[config.mk]
export PLATFORM = asap7
export DESIGN_NAME = lm_sm_sequencer_flat
export DESIGN_NICKNAME = d
export VERILOG_FILES = /design/src/rtl/lm_sm_sequencer_if.sv /design/src/rtl/lm_sm_sequencer.sv /design/src/flat_wrapper.sv
export SDC_FILE = /design/constraint.sdc
export NUM_CORES = 1
export LEC_CHECK = 0
export BUFFER_PORTS_ARGS = -buffer_cell BUFx2_ASAP7_75t_R
export CORE_MARGIN = 1.5
export CORE_UTILIZATION = 57
export CORNER = WC
export CTS_BUF_LIST = BUFx4_ASAP7_75t_R
export CTS_CLUSTER_SIZE = 40
export DETAILED_ROUTE_END_ITERATION = 16
export PLACE_DENSITY_LB_ADDON = 0.1
export SYNTH_ARGS = -nofsm -noshare
export SYNTH_HDL_FRONTEND = slang
export SYNTH_SLANG_ARGS = --single-unit
[constraint.sdc]
# times in ps, capacitances in fF
create_clock -name clk -period 590 [get_ports clk]
set_input_delay 59 -clock clk [delete_from_list [all_inputs] [get_ports clk]]
set_output_delay 59 -clock clk [all_outputs]
set_load 0.5 [all_outputs]
[src/rtl/lm_sm_sequencer_if.sv]
`default_nettype none
// ============================================================================
//  Module      : lm_sm_sequencer_if
//  Description : Bundle between the decode stage and the LM/SM sequencer.
//                The master side presents the fetched IR and the pipeline
//                hold/flush controls. The slave side (the sequencer) returns
//                the micro-op controls for the second pipeline register.
//  Revision    : 1.0 - initial release
// ============================================================================
interface lm_sm_sequencer_if;
    logic [15:0] ir_in;
    logic        hold;
    logic        flush;
    logic        stall_fetch;
    logic        modify_ir;
    logic [2:0]  uop_ra;
    logic        first_multiple;
    logic [2:0]  uop_offset;
    logic [2:0]  base_ra;
    logic        last_uop;
    logic        nop_out;

    // Pipeline / decode side
    modport master (
        output ir_in, hold, flush,
        input  stall_fetch, modify_ir, uop_ra, first_multiple,
               uop_offset, base_ra, last_uop, nop_out
    );

    // Sequencer side
    modport slave (
        input  ir_in, hold, flush,
        output stall_fetch, modify_ir, uop_ra, first_multiple,
               uop_offset, base_ra, last_uop, nop_out
    );
endinterface
`default_nettype wire

[src/rtl/lm_sm_sequencer.sv]
`default_nettype none
// ============================================================================
//  Module      : lm_sm_sequencer
//  Description : Decode-stage micro-op sequencer for LM/SM. Expands one
//                load/store-multiple instruction into one micro-op per
//                selected register (lowest index first), stalling fetch
//                until the final micro-op. Other opcodes pass through.
//  Revision    : 1.0 - initial release
// ============================================================================
module lm_sm_sequencer (
    input  wire logic         clk,
    input  wire logic         reset,     // asynchronous, active-low
    lm_sm_sequencer_if.slave  bus
);

    localparam logic [3:0] c_OP_LM = 4'b0110;
    localparam logic [3:0] c_OP_SM = 4'b0111;

    typedef enum logic [0:0] {
        ST_IDLE   = 1'b0,
        ST_ACTIVE = 1'b1
    } state_t;

    state_t     state_q, state_d;
    logic [7:0] mask_q,  mask_d;     // registers still to be issued
    logic [2:0] count_q, count_d;    // micro-ops already emitted
    logic [2:0] base_q,  base_d;     // base register of the sequence

    logic       w_multi;
    logic [7:0] w_list;
    logic [7:0] w_src;               // pending set for the current micro-op
    logic [7:0] w_low;               // one-hot lowest pending bit
    logic [7:0] w_rest;              // pending set after this micro-op
    logic       w_one;               // exactly one register left
    logic [2:0] w_idx;               // index of the lowest pending bit
    logic       w_active;

    // Lowest-set-bit index; scanning downward lets the lowest hit win.
    function automatic logic [2:0] f_low_index(input logic [7:0] v);
        logic [2:0] idx;
        idx = 3'd0;
        for (int i = 7; i >= 0; i--) begin
            if (v[i]) begin
                idx = 3'(i);
            end
        end
        return idx;
    endfunction

    // Shared decode of the pending register set for this cycle
    always_comb begin
        w_active = (state_q == ST_ACTIVE);
        w_multi  = (bus.ir_in[15:12] == c_OP_LM) || (bus.ir_in[15:12] == c_OP_SM);
        w_list   = bus.ir_in[7:0];
        w_src    = w_active ? mask_q : w_list;
        w_low    = w_src & (~w_src + 8'd1);
        w_rest   = w_src & ~w_low;
        w_one    = (w_src != 8'd0) && (w_rest == 8'd0);
        w_idx    = f_low_index(w_src);
    end

    // Micro-op controls; zero-latency, gated off by reset and flush
    always_comb begin
        bus.stall_fetch    = 1'b0;
        bus.modify_ir      = 1'b0;
        bus.uop_ra         = 3'd0;
        bus.first_multiple = 1'b0;
        bus.uop_offset     = 3'd0;
        bus.base_ra        = 3'd0;
        bus.last_uop       = 1'b0;
        bus.nop_out        = 1'b0;
        if (reset && !bus.flush) begin
            if (w_active) begin
                // Continuing sequence: IR is held by stall_fetch, use latched state
                bus.base_ra = base_q;
                if (mask_q != 8'd0) begin
                    bus.modify_ir   = 1'b1;
                    bus.uop_ra      = w_idx;
                    bus.uop_offset  = count_q;
                    bus.last_uop    = w_one;
                    bus.stall_fetch = !w_one;
                end
            end else begin
                bus.base_ra = bus.ir_in[11:9];
                if (w_multi) begin
                    if (w_list != 8'd0) begin
                        bus.modify_ir      = 1'b1;
                        bus.uop_ra         = w_idx;
                        bus.first_multiple = 1'b1;
                        bus.last_uop       = w_one;
                        bus.stall_fetch    = !w_one;
                    end else begin
                        // Empty register list: squash into a bubble
                        bus.nop_out = 1'b1;
                    end
                end
            end
        end
    end

    // Next-state: flush beats hold, hold freezes, otherwise advance
    always_comb begin
        state_d = state_q;
        mask_d  = mask_q;
        count_d = count_q;
        base_d  = base_q;
        if (bus.flush) begin
            state_d = ST_IDLE;
            mask_d  = 8'd0;
            count_d = 3'd0;
        end else if (!bus.hold) begin
            if (w_active) begin
                count_d = count_q + 3'd1;
                if (w_one || (mask_q == 8'd0)) begin
                    state_d = ST_IDLE;
                    mask_d  = 8'd0;
                end else begin
                    mask_d  = w_rest;
                end
            end else if (w_multi && (w_list != 8'd0) && !w_one) begin
                // First of a multi-register sequence: latch what remains
                state_d = ST_ACTIVE;
                mask_d  = w_rest;
                count_d = 3'd1;
                base_d  = bus.ir_in[11:9];
            end
        end
    end

    // Sequencer state registers with asynchronous clear
    always_ff @(posedge clk or negedge reset) begin
        if (!reset) begin
            state_q <= ST_IDLE;
            mask_q  <= 8'd0;
            count_q <= 3'd0;
            base_q  <= 3'd0;
        end else begin
            state_q <= state_d;
            mask_q  <= mask_d;
            count_q <= count_d;
            base_q  <= base_d;
        end
    end

endmodule
`default_nettype wire

[src/flat_wrapper.sv]
// flat-port wrapper written by rule: the top's interface ports become plain ports
module lm_sm_sequencer_flat 
  (clk, reset, bus_ir_in, bus_hold, bus_flush, bus_stall_fetch, bus_modify_ir, bus_uop_ra, bus_first_multiple, bus_uop_offset, bus_base_ra, bus_last_uop, bus_nop_out);
  lm_sm_sequencer_if bus_i ();
  input  wire logic clk;
  input  wire logic reset;
  input wire logic [$bits(bus_i.ir_in)-1:0] bus_ir_in;
  input wire logic [$bits(bus_i.hold)-1:0] bus_hold;
  input wire logic [$bits(bus_i.flush)-1:0] bus_flush;
  output wire logic [$bits(bus_i.stall_fetch)-1:0] bus_stall_fetch;
  output wire logic [$bits(bus_i.modify_ir)-1:0] bus_modify_ir;
  output wire logic [$bits(bus_i.uop_ra)-1:0] bus_uop_ra;
  output wire logic [$bits(bus_i.first_multiple)-1:0] bus_first_multiple;
  output wire logic [$bits(bus_i.uop_offset)-1:0] bus_uop_offset;
  output wire logic [$bits(bus_i.base_ra)-1:0] bus_base_ra;
  output wire logic [$bits(bus_i.last_uop)-1:0] bus_last_uop;
  output wire logic [$bits(bus_i.nop_out)-1:0] bus_nop_out;
  assign bus_i.ir_in = bus_ir_in;
  assign bus_i.hold = bus_hold;
  assign bus_i.flush = bus_flush;
  assign bus_stall_fetch = bus_i.stall_fetch;
  assign bus_modify_ir = bus_i.modify_ir;
  assign bus_uop_ra = bus_i.uop_ra;
  assign bus_first_multiple = bus_i.first_multiple;
  assign bus_uop_offset = bus_i.uop_offset;
  assign bus_base_ra = bus_i.base_ra;
  assign bus_last_uop = bus_i.last_uop;
  assign bus_nop_out = bus_i.nop_out;
  lm_sm_sequencer u_core (.clk(clk), .reset(reset), .bus(bus_i));
endmodule
# After elaboration in Yosys (flattened, before gate mapping)
# Cells that the tools add are included.
[op_classes]
n_reduce_logical = 16
addsub = 2
n_mux = 54
bitwise_logic = 7
eq_ne = 3
[ops]
columns = ["operator", "count"]
rows = [
  ["two-way mux 3 bit", 22],
  ["two-way mux 8 bit", 6],
  ["two-way mux 1 bit", 26],
  ["nonzero test 8 bit", 3],
  ["AND 8 bit", 2],
  ["zero test 8 bit", 2],
  ["inverter 8 bit", 2],
  ["adder 8 x 1 -> 8 bit, second input constant", 1],
  ["equality test 4 x 3 -> 1 bit, second input constant", 2],
  ["logical AND 1 bit", 4],
  ["AND reduction 4 bit", 1],
  ["adder 3 x 1 -> 3 bit, second input constant", 1],
  ["inverter 1 bit", 3],
  ["nonzero test 3 bit", 1],
  ["zero test 1 bit", 2],
  ["logical OR 1 bit", 2],
  ["inequality test 2 x 1 -> 1 bit, second input constant", 1],
  ["AND reduction 2 bit", 1],
]
[word_totals]
output_inout_bits = 14
input_bits = 20
reg_bits = 15
word_cells = 86

# Longest topological paths before layout
# Gate-level depths: netlist of the first run.
[depth]
word_depth = 14
depth_mapped = 11
ltp_nobuf = 7

# Worst setup path after synthesis of the first run
# Ideal clock, no wire load.
[synth_path]
path_type = "register to register"
startpoint = "register u_core.state_q"
endpoint = "register u_core.mask_q[1]"
path_slack_ps = 57.0
setup_ps = 33.0
arrival_time_ps = 500.1
path_stages_with_launch = 10
synth_period_minus_slack_ps = 533.0
n_path_buf = 2
t_required_ps = 557.0
cell_sequence = "DFFASRHQNx1 > INVx1 > AND2x4 > OA211x2 > BUFx6f > AO21x1 > AND5x2 > AO221x2 > AO32x1 > BUFx3"
[synth_between]
elab_chain_len = 13
word_cells_on_any_way = 19
cone_classes = "1 x add/sub; 6 x mux; 4 x bitwise; 8 x reduce/logical"
[synth_rtl]
columns = ["item", "line", "source"]
rows = [
  ["start: declaration", "lm_sm_sequencer.sv:24", "state_t state_q, state_d;"],
  ["start signal: assignment", "lm_sm_sequencer.sv:138", "state_q <= state_d;"],
  ["two-way mux 8 bit", "lm_sm_sequencer.sv:55", "w_src = w_active ? mask_q : w_list;"],
  ["inverter 8 bit", "lm_sm_sequencer.sv:56", "w_low = w_src & (~w_src + 8'd1);"],
  ["adder 8 x 1 -> 8 bit", "lm_sm_sequencer.sv:56", ""],
  ["AND 8 bit", "lm_sm_sequencer.sv:56", ""],
  ["inverter 8 bit", "lm_sm_sequencer.sv:57", "w_rest = w_src & ~w_low;"],
  ["AND 8 bit", "lm_sm_sequencer.sv:57", ""],
  ["zero test 8 bit", "lm_sm_sequencer.sv:58", "w_one = (w_src != 8'd0) && (w_rest == 8'd0);"],
  ["logical AND 1 bit", "lm_sm_sequencer.sv:58", ""],
  ["logical OR 1 bit", "lm_sm_sequencer.sv:114", "if (w_one || (mask_q == 8'd0)) begin"],
  ["two-way mux 8 bit", "lm_sm_sequencer.sv:114", ""],
  ["two-way mux 8 bit", "lm_sm_sequencer.sv:112", "if (w_active) begin"],
  ["two-way mux 8 bit", "lm_sm_sequencer.sv:111", "end else if (!bus.hold) begin"],
  ["two-way mux 8 bit", "lm_sm_sequencer.sv:107", "if (bus.flush) begin"],
  ["end signal: assignment", "lm_sm_sequencer.sv:139", "mask_q <= mask_d;"],
  ["end: declaration", "lm_sm_sequencer.sv:25", "logic [7:0] mask_q, mask_d;"],
]
# Several ways; a longest one is shown, not always the timed one. The select of a mux whose other input is x is not followed.
# A chain may end at the register's enable or synchronous reset.

# Worst setup path after layout of the first run
[layout_path]
startpoint = "register u_core.state_q"
endpoint = "output bus_stall_fetch"
[layout_between]
elab_chain_len = 13
word_cells_on_any_way = 15
cone_classes = "1 x add/sub; 6 x mux; 4 x bitwise; 4 x reduce/logical"
[layout_rtl]
columns = ["item", "line", "source"]
rows = [
  ["two-way mux 8 bit", "lm_sm_sequencer.sv:55", ""],
  ["inverter 8 bit", "lm_sm_sequencer.sv:56", ""],
  ["adder 8 x 1 -> 8 bit", "lm_sm_sequencer.sv:56", ""],
  ["AND 8 bit", "lm_sm_sequencer.sv:56", ""],
  ["inverter 8 bit", "lm_sm_sequencer.sv:57", ""],
  ["AND 8 bit", "lm_sm_sequencer.sv:57", ""],
  ["zero test 8 bit", "lm_sm_sequencer.sv:58", ""],
  ["logical AND 1 bit", "lm_sm_sequencer.sv:58", ""],
  ["zero test 1 bit", "lm_sm_sequencer.sv:81, lm_sm_sequencer.sv:91", ""],
  ["two-way mux 1 bit", "lm_sm_sequencer.sv:86", "if (w_list != 8'd0) begin"],
  ["two-way mux 1 bit", "lm_sm_sequencer.sv:85", "if (w_multi) begin"],
  ["two-way mux 1 bit *", "lm_sm_sequencer.sv:73", "if (w_active) begin"],
  ["two-way mux 1 bit *", "lm_sm_sequencer.sv:72", "if (reset && !bus.flush) begin"],
  ["end: declaration", "flat_wrapper.sv:10", "output wire logic [$bits(bus_i.stall_fetch)-1:0] bus_stall_fetch;"],
]
# Every way passes the cells marked *; elsewhere a longest branch is shown, timed or not.

==> reports/metrics.yaml, run 1 <==
outcome:
  outcome: "complete, no violations"
place:
  placed_area_um2: 25.1
  gp_congestion: 0.482
  dpl.hpwl_um: 373
  io_buffers: 31
timing:
  hold_viol: 0
  finalSetupViolations: 0
  rsz0062_at_grt: "no"
  slew_headroom: 0.588
  fin_crit_sh: 0.976
  slew_viol_final: 0
  fin_skew_ps: 2.36
  period_minus_slack_ps: 576
  tns_ps: 0
  fmax_mhz: 1740
  tightest_slew_ps: 132
detailed_routing:
  via_count: 1889
  wl_um: 484
  avgViaCountPerCell: 6.89
  initialDrtViolationCount: 45
  final_antenna_net_count: 0
  avgRoutedWirePerCell_um: 1.77
  dr.pass1.iters: 2
  drc: 0
grt:
  grt_max_degree: 18
  m3_usage: 0.129
  grt_overflow: 0
  grt_pass1_wl_um: 782
  use_m2: 0.157
  grt_use_m4: 0.0184
  grt_pass1_vias: 1727
  gr-usage-all-layers: 0.0674
  busiest_layer: "M2"
worst_setup_path:
  path_buf_inv: 3
  cp-end-kind: "primary output"
  critPathKind: "register to primary output"
  crit_required_ps: 531
  crit_chain: "BUFx6f -> BUFx12f -> OA21x2 -> OA211x2 -> NAND3x1 -> AND5x2 -> NAND2x1 -> AND2x2 -> BUFx2"
  critPathMaxStageDelay_ps: 94
  start_kind: "register"
  cpMaxStageDelayCell: "DFFASRHQNx1"
  critical_path_arrival_ps: 517
  crit_fanout: 7
  critical_path.top_delay_family: "simple AND/OR/NAND/NOR gates"
flow_run:
  drv_cap: 0
synth:
  yosysWarnings: 1
  synth_common_cells: "AO21x1 (16), OA21x2 (16), NAND2x1 (15)"
  synthArstFlopShare: 1.00
  syn_avg_cell_area_um2: 0.121
  synth_ff_type: "DFFASRHQNx1"
  netlist_instances: 181
  yosys-top-cells-area: "DFFASRHQNx1 (24%), OA21x2 (7.4%), AO21x1 (6.4%), NAND2x1 (6.0%), AND3x1 (5.6%)"
  synth_area_leader_cell: "DFFASRHQNx1"
  synth-seq-area-share: 0.242
  synth_area_um2: 22.0
  synth_top_area_share: 0.242
  synth_seq_cells: 14
  yosysUniqueCellTypes: 31
power_and_ir_drop:
  p_sw_mw: 0.0191
  swShare: 0.364
  combPwrFrac: 0.397
  intPower_mw: 0.0331
  cellLeakagePower_nw: 315
  power_mw: 0.0525
  vdd_drop_max_mv: 0.946
  power_per_cell_area_nw_per_um2: 1970
  seqPwrFrac: 0.336
  p_clk_frac: 0.268
floorplanning:
  row_count: 22
  die_area_um2: 84.8
  die_x_um: 9.21
  io_pins: 34
  die_h_um: 9.21
  core_area_um2: 36.6
  start_util: 0.600
final_layout:
  final_nets: 252
  final_util: 0.727
  drive_above_1_share: 0.430
  diodes: 0
  synthToLayoutAreaGrowth_pct: 21.1
  final_cell_area_um2: 26.6
min_path:
  min_path_type: "input pin to register"
cts:
  cts_inserted_buffers: 3
  cts.reportedPaths.clkPinSlew_ps: 27
  clk_latency_ps: 70
  cts_tree: "built"
  cts.sinks: 14
  root_buffer: "BUFx4"
  clk_path_buf_depth: 2
  h-tree-depth: 1
## stage by stage
step / cells / hold slack (ps) / setup WS, ps
after floorplan: 194 / 30.8 / 57.0
after CTS: 267 / 14.9 / 2.26
after global routing: 274 / 14.8 / 1.22
after detailed placement: 260 / 80.5 / 3.89
after global placement: 260 / 80.0 / 9.00
final: 274 / 16.3 / 14.0
## routing by layer
layer | vias up | wire [µm]
M1 | 725 | -
M2 | 996 | 173
M3 | 148 | 233
M4 | 20 | 60
M5 | 0 | 17
M6 | 0 | 0
M7 | - | 0
## final cells by class
type / instances / area (µm²)
Sequential cell: 14 / 5.31
Fill cell: 196 / 9.99
Inverter: 14 / 0.612
Multi-Input combinational cell: 135 / 14.4
Tap cell: 44 / 1.28
Tie cell: 14 / 0.612
Clock buffer: 3 / 0.306
Timing Repair Buffer: 50 / 4.08
## timing repair
| action | in CTS | in global routing |
|---|---|---|
| gates cloned | 0 | 1 |
| resized for setup | 0 | 4 |
| pin swaps | 2 | 5 |
| endpoints found under the setup margin | 2 | 2 |
| hold buffers | 1 | 0 |
| hold endpoints to repair | 14 | 0 |
| setup buffers | 3 | 6 |
## cell families (layout without fill, tap and decap cells)
logic type,Yosys count,count (layout),share of synthesized area
adders and majority gates,1,1,0.00598
AOI/OAI and AO/OA,64,64,0.343
DFF,14,14,0.242
and+or+nand+nor,70,70,0.305
buffers and inverters,31,67,0.102
other,1,14,0.00199
## path summary, 6_finish.rpt
| check | start | endpoint | slack [ps] | cells past startpoint |
|---|---|---|---|---|
| setup / recovery | u_core.state_q | bus_stall_fetch | 14 | 9 |
| hold / removal | bus_flush | u_core.state_q | 16 | 2 |
| setup reg to reg | u_core.state_q | u_core.base_q[1] | 27 | 10 |
| hold reg to reg | u_core.base_q[0] | u_core.base_q[0] | 115 | 2 |
| max in group asynchronous | reset | u_core.mask_q[2] | 539 | 2 |
| min in group asynchronous | reset | u_core.count_q[2] | 20 | 2 |
## power groups by stage
stage	Clock (mW)	Combinational, mW	Sequential [mW]
after floorplan	0	0.0159	0.0179
after global placement	0	0.0191	0.0180
after detailed placement	0	0.0193	0.0180
after CTS	0.0142	0.0199	0.0176
after global routing	0.0150	0.0217	0.0177
final	0.0140	0.0208	0.0176
## cell usage in the layout (no fill, tap or decap), drive strengths merged
cell,netlist,layout
AO32,3,3
AND5,1,1
AND4,3,3
TIEHI,1,14
OR3,2,2
OAI21,7,7
OR2,3,3
AOI21,4,4
OA211,7,7
MAJ,1,1
NAND2,16,16
AO211,3,3
DFFASRHQN,14,14
NAND3,2,2
AO221,4,4
AO31,1,1
OA21,16,16
AND2,12,12
AOI211,3,3
AO21,16,16
NOR2,12,12
INV,14,14
OR4,5,5
AND3,14,14
BUF,17,53
## registers in the layout (all words and copies together) (netlist names)
signal and count:
u_core.mask_q 7, u_core.base_q 3, u_core.count_q 3, u_core.state_q 1
Note: power is estimated with default switching activity, not from simulation.
==> run 2, diff against run 1 <==
Settings changed: BUFFER_PORTS_ARGS -buffer_cell BUFx2_ASAP7_75t_R to -buffer_cell BUFx4_ASAP7_75t_R.
==> run 2 against run 1 <==
Global-route usage up 0.25 points. Combinational power up 7%. Sequential power about the same. Setup slack worse by 6.6 ps. Via count down 1.0%. Cell count down 0.36%. Total power up 2.6%. Cell area up 3.6%. Critical path type unchanged.
==> reports/metrics.yaml, run 2 (synthesis results as in run 1) <==
place:
  placed_area_um2: 26.1  # +3.9%
  gp_congestion: 0.485  # +0.75%
  io_buffers: 31  # unchanged
  dpl.hpwl_um: 388  # +4.2%
grt:
  grt_overflow: 0  # unchanged
  grt_pass1_wl_um: 790  # +1.0%
  gr-usage-all-layers: 0.0699  # +0.00252
  grt_pass1_vias: 1709  # -1.0%
  grt_max_degree: 20  # +2
power_and_ir_drop:
  seqPwrFrac: 0.327  # -0.009
  power_per_cell_area_nw_per_um2: 1960  # -0.89%
  swShare: 0.357  # -0.00614
  vdd_drop_max_mv: 0.911  # -3.6%
  cellLeakagePower_nw: 353  # +12%
  p_sw_mw: 0.0192  # +0.91%
  p_clk_frac: 0.259  # -0.009
  combPwrFrac: 0.414  # +0.017
  intPower_mw: 0.0342  # +3.6%
worst_setup_path:
  crit_fanout: 7  # unchanged
  ff2ff_setup_slack_ps: 20  # -8 ps
  reg2reg_to: "u_core.base_q[0]"
  start_kind: "register"
  crit_required_ps: 531  # about the same
  critical_path_arrival_ps: 524  # +7 ps
  rr_worst_depth: 10  # unchanged
  worstReg2RegStart: "u_core.state_q"
  cp-end-kind: "primary output"
  critPathKind: "register to primary output"
detailed_routing:
  avgViaCountPerCell: 6.85  # -0.64%
  initialDrtViolationCount: 46  # +2.2%
  drc: 0  # unchanged
  wl_m3_um: 250  # +7.3%
  wl_m4_um: 54  # -10%
  via_count: 1870  # -1.0%
  wl_m2_um: 167  # -3.5%
  wl_um: 491  # +1.4%
  dr.pass1.iters: 3  # +1
  final_antenna_net_count: 0  # unchanged
  avgRoutedWirePerCell_um: 1.80  # +1.8%
floorplanning:
  core_area_um2: 36.6  # unchanged
  row_count: 22  # unchanged
  start_util: 0.600  # unchanged
  die_x_um: 9.21  # unchanged
  die_h_um: 9.21  # unchanged
  die_area_um2: 84.8  # unchanged
  io_pins: 34  # unchanged
final_layout:
  biggestRegsByFlops: "u_core.mask_q x7, u_core.base_q x3, u_core.count_q x3"
  final_cell_area_um2: 27.5  # +3.6%
  diodes: 0  # unchanged
  largest_register: "u_core.mask_q"
  largest_reg_flops: 7  # unchanged
  drive_above_1_share: 0.441  # +0.0106
  multi_input_area_um2: 14.5  # +0.91%
  synthToLayoutAreaGrowth_pct: 25.4
  final_cell_mix: "BUFx4 (33), OA21x2 (16), AO21x1 (15)"
  fillers: 188  # -4.1%
  regArea_um2: 5.31  # unchanged
  final_common_cell: "BUFx4"
  final_nets: 251  # -0.40%
cts:
  cts.sinks: 14  # unchanged
  cts_tree: "built"
  cts.reportedPaths.clkPinSlew_ps: 27  # about the same
  clk_path_buf_depth: 2  # unchanged
  root_buffer: "BUFx4"
  h-tree-depth: 1  # unchanged
  cts_inserted_buffers: 3  # unchanged
  clk_latency_ps: 70  # about the same
min_path:
  min_to: "u_core.state_q"
  min-delay-start: "bus_flush"
  timing.hold.worst_path_depth: 2  # unchanged
  min_path_type: "input pin to register"
timing:
  hold_viol: 0  # unchanged
  fmax_mhz: 1720  # -1.1%
  holdWs_ps: 14.1  # -2.20 ps
  slew_viol_final: 0  # unchanged
  slew_headroom: 0.604  # +0.0154
  period_minus_slack_ps: 583  # +6.62 ps
  finalSetupViolations: 0  # unchanged
  fin_crit_sh: 0.988  # +0.0112
  fin_skew_ps: 2.89  # +0.530 ps
  tightest_slew_ps: 127  # -4.93 ps
outcome:
  outcome: "complete, no violations"
flow_run:
  drv_cap: 0  # unchanged
[run 2: changes by cell type in the layout (fill, tap and decap cells not counted), sizes merged]
| cell | delta |
|---|---|
| BUF | -1 |
[run 2: repair_timing]
item / in CTS / in global routing
setup endpoints to repair: 3 / 1
hold endpoints to repair: 14 / 0
hold buffers: 1 / 0
setup buffers: 3 / 4
gates resized for setup: 5 / 6
pin swaps: 4 / 5
[run 2: area by class of cell]
| type | count | area share |
|---|---|---|
| timing repair buffer | 49 | 0.178 |
| clock buffer | 3 | 0.0111 |
| inverter | 14 | 0.0222 |
| multi-input combinational | 135 | 0.527 |
| sequential | 14 | 0.193 |
| tap | 44 | 0.0466 |
| tie | 14 | 0.0222 |
[run 2: worst max path at each step]
| stage | endpoint | startpoint | cells past startpoint | slack [ps] |
|---|---|---|---|---|
| floorplan | u_core.mask_q[1] | u_core.state_q | 9 | 57 |
| global placement | u_core.base_q[0] | u_core.state_q | 8 | 17 |
| detailed placement | u_core.base_q[0] | u_core.state_q | 8 | 11 |
| CTS | bus_stall_fetch | u_core.state_q | 9 | 2 |
| global route | bus_stall_fetch | u_core.state_q | 9 | -1 |
| finish | bus_stall_fetch | u_core.state_q | 9 | 7 |
[run 2: worst max-delay path: stages, from the launching register on]
cell and delay [ps]:
DFFASRHQNx1 94, BUFx6f 42, BUFx12f 29, OA21x2 39, OA211x2 69, NAND3x1 36
AND5x2 69, NAND2x1 16, AND2x2 32, BUFx4f 25
[run 2: power groups by stage]
| stage | clock network, mW | logic (mW) | registers, mW |
|---|---|---|---|
| 6_report | 0.0139 | 0.0223 | 0.0176 |
| 5_1_grt | 0.0150 | 0.0231 | 0.0177 |
| 4_1_cts | 0.0144 | 0.0214 | 0.0176 |
| 3_5_place_dp | 0 | 0.0206 | 0.0181 |
| 3_3_place_gp | 0 | 0.0203 | 0.0180 |
| 2_1_floorplan | 0 | 0.0159 | 0.0179 |
[run 2: metal layers]
layer / vias to the layer above / GRT usage / share of wire
M3: 134 / 0.145 / 0.51
M7: - / 0 / 0
M2: 995 / 0.148 / 0.34
M4: 18 / 0.0227 / 0.11
M1: 723 / - / -
M6: 0 / 0 / 0
M5: 0 / 0.0215 / 0.035
[run 2: per-stage QoR]
step	utilization	cells	power, mW	setup TNS, ps	worst slack, ps
after floorplan	-	194	0.0339	0	57.0
after global placement	0.714	262	0.0383	0	17.3
after detailed placement	0.714	262	0.0387	0	10.7
after CTS	0.736	269	0.0534	0	1.69
after global routing	0.753	273	0.0559	-1.50	-1.32
final	0.753	273	0.0538	0	7.37
==> run 3, diff against run 2 <==
Settings changed: BUFFER_PORTS_ARGS -buffer_cell BUFx4_ASAP7_75t_R to not set, CORE_UTILIZATION 57 to 60, DONT_BUFFER_PORTS set to 1, GPL_ROUTABILITY_DRIVEN set to 1.
==> run 3 against run 2 <==
Flip-flop and latch count is the same. Global-route usage grew 0.53 points. Critical path depth is the same. Combinational power shrank 17%. Die area shrank 3.4%. Wire length shrank 1.2%. Clock skew grew 0.12 ps. Worst hold slack lost 4.6 ps. Via count shrank 6.2%. Fmax grew 0.68%. Highest routed layer unchanged.
==> reports/metrics.yaml, run 3 (synthesis results as in run 1) <==
cts:
  cts_tree: "built"
  clk_latency_ps: 72  # +2 ps
  cts.sinks: 14  # unchanged
  h-tree-depth: 1  # unchanged
  root_buffer: "BUFx4"
  cts.reportedPaths.clkPinSlew_ps: 29  # +2 ps
  cts_inserted_buffers: 3  # unchanged
  clk_path_buf_depth: 2  # unchanged
timing:
  worst_slack_ps: 11.3  # +3.93 ps
  hold_viol: 0  # unchanged
  tns_ps: 0  # unchanged
  fin_skew_ps: 3.01  # +0.121 ps
  slew_viol_final: 0  # unchanged
  tightest_slew_ps: 122  # -4.78 ps
  finalSetupViolations: 0  # unchanged
  slew_headroom: 0.619  # +0.0150
  fin_crit_sh: 0.981  # -0.00666
  fmax_mhz: 1730  # +0.68%
  period_minus_slack_ps: 579  # -3.93 ps
  rsz0062_at_grt: "no"
place:
  io_buffers: 0  # -100%
  dpl.hpwl_um: 357  # -8.2%
  place_ws_ps: 19.3  # +8.64 ps
  gp_congestion: 0.496  # +2.3%
final_layout:
  multi_input_area_um2: 14.5  # unchanged
  regArea_um2: 5.31  # unchanged
  biggestRegsByFlops: "u_core.mask_q x7, u_core.base_q x3, u_core.count_q x3"
  final_cell_mix: "OA21x2 (16), AO21x1 (15), BUFx2 (15)"
  fillers: 182  # -3.2%
  diodes: 0  # unchanged
  largest_register: "u_core.mask_q"
  largest_reg_flops: 7  # unchanged
  final_nets: 222  # -12%
  synthToLayoutAreaGrowth_pct: 10.9
  final_common_cell: "OA21x2"
  drive_above_1_share: 0.368  # -0.0729
worst_setup_path:
  critPathKind: "register to primary output"
  critPathMaxStageDelay_ps: 110  # +16 ps
  cp-end-kind: "primary output"
  crit_chain: "BUFx6f -> NAND2x2 -> OA21x2 -> OA211x2 -> AO31x2 -> AND5x2 -> BUFx6f -> NAND2x1 -> AND2x2"
  crit_required_ps: 531  # about the same
  ff2ff_setup_slack_ps: 23  # +3 ps
  worstReg2RegStart: "u_core.state_q"
  reg2reg_to: "u_core.mask_q[1]"
  cpMaxStageDelayCell: "DFFASRHQNx1"
  start_kind: "register"
  worst_path_most_repeated_cell: "BUFx6f"
  critical_path_arrival_ps: 520  # -4 ps
  crit_fanout: 6  # -1
  rr_worst_depth: 11  # +1
detailed_routing:
  avgViaCountPerCell: 7.22  # +5.4%
  final_antenna_net_count: 0  # unchanged
  dr.pass1.iters: 2  # -1
  wl_um: 485  # -1.2%
  initialDrtViolationCount: 76  # +65%
  drc: 0  # unchanged
  avgRoutedWirePerCell_um: 2.00  # +11%
  via_count: 1754  # -6.2%
  wl_m4_um: 67  # +24%
  wl_m2_um: 163  # -2.4%
  wl_m3_um: 232  # -7.2%
  top_layer: "M5"
grt:
  grt_pass1_vias: 1618  # -5.3%
  grt_max_degree: 15  # -25%
  grt_overflow: 0  # unchanged
  gr-usage-all-layers: 0.0752  # +0.00533
  grt_pass1_wl_um: 779  # -1.4%
flow_run:
  drv_cap: 0  # unchanged
outcome:
  outcome: "complete, no violations"
power_and_ir_drop:
  vdd_drop_max_mv: 0.622  # -32%
  swShare: 0.367  # +0.00983
  p_sw_mw: 0.0189  # -1.8%
  power_per_cell_area_nw_per_um2: 2110  # +8.0%
  p_clk_frac: 0.301  # +0.042
  seqPwrFrac: 0.342  # +0.015
  intPower_mw: 0.0323  # -5.7%
  cellLeakagePower_nw: 269  # -24%
  combPwrFrac: 0.357  # -0.057
floorplanning:
  die_area_um2: 81.9  # -3.4%
  io_pins: 34  # unchanged
  core_area_um2: 34.0  # -7.1%
  start_util: 0.646  # +0.0456
  die_x_um: 9.05  # -1.7%
  row_count: 21  # -4.5%
  die_h_um: 9.05  # -1.7%
min_path:
  min_path_type: "input pin to register"
  min-delay-start: "bus_ir_in[10]"
  timing.hold.worst_path_depth: 2  # unchanged
  min_to: "u_core.base_q[1]"
run 3: cell types whose count changed in the layout (fill, tap and decap cells not counted), sizes merged:
cell / delta
BUF: -29
INV: +1
run 3: layout make-up:
cell class	instances	area share
multi-input cells	135	0.596
flip-flops and latches	14	0.218
repair buffers	20	0.0701
well taps	42	0.0503
inverters	14	0.0257
tie cells	14	0.0251
clock buffers	3	0.0126
clock inverters	1	0.00240
run 3: power by group through the flow:
stage	logic [mW]	clock network (mW)	registers, mW
6_report	0.0184	0.0155	0.0176
5_1_grt	0.0192	0.0162	0.0177
4_1_cts	0.0179	0.0155	0.0176
3_5_place_dp	0.0162	0	0.0180
3_3_place_gp	0.0160	0	0.0179
2_1_floorplan	0.0159	0	0.0179
run 3: metal layers:
layer,vias to the layer above,track usage
M1,666,-
M2,913,0.168
M3,156,0.152
M4,19,0.0252
M5,0,0.0218
M6,0,0
M7,-,0
run 3: critical path, delay by kind of cell (launching register included):
family / cells / cell delay, ps
DFF: 1 / 110
and+or+nand+nor: 4 / 125
AOI/OAI and AO/OA: 3 / 136
buffers and inverters: 2 / 73
run 3: per-stage QoR:
stage | cells | util | hold WS (ps) | area, µm² | power (mW)
detailed placement | 226 | 0.669 | 31.3 | 22.7 | 0.0341
finish | 243 | 0.716 | 9.50 | 24.3 | 0.0514
global route | 243 | 0.716 | 8.61 | 24.3 | 0.0531
CTS | 242 | 0.710 | 9.34 | 24.1 | 0.0510
floorplan | 194 | - | 30.8 | 22.5 | 0.0339
global placement | 226 | 0.669 | 31.2 | 22.7 | 0.0339
run 3: repair_timing:
action / in CTS / in global routing
setup endpoints to repair: 2 / 3
resized for setup: 6 / 5
hold buffers: 6 / 0
endpoints found under the hold margin: 16 / 0
pin swaps: 3 / 2
cloned: 1 / 0
setup buffers: 5 / 1
run 3: worst max-delay path by stage:
stage	startpoint	depth (start not counted)	slack (ps)	endpoint
4_1_cts	u_core.state_q	9	1	bus_stall_fetch
6_report	u_core.state_q	9	11	bus_stall_fetch
5_1_grt	u_core.state_q	9	2	bus_stall_fetch
3_5_place_dp	u_core.state_q	9	19	u_core.count_q[2]
3_3_place_gp	u_core.state_q	9	24	u_core.count_q[2]
2_1_floorplan	u_core.state_q	9	57	u_core.mask_q[1]
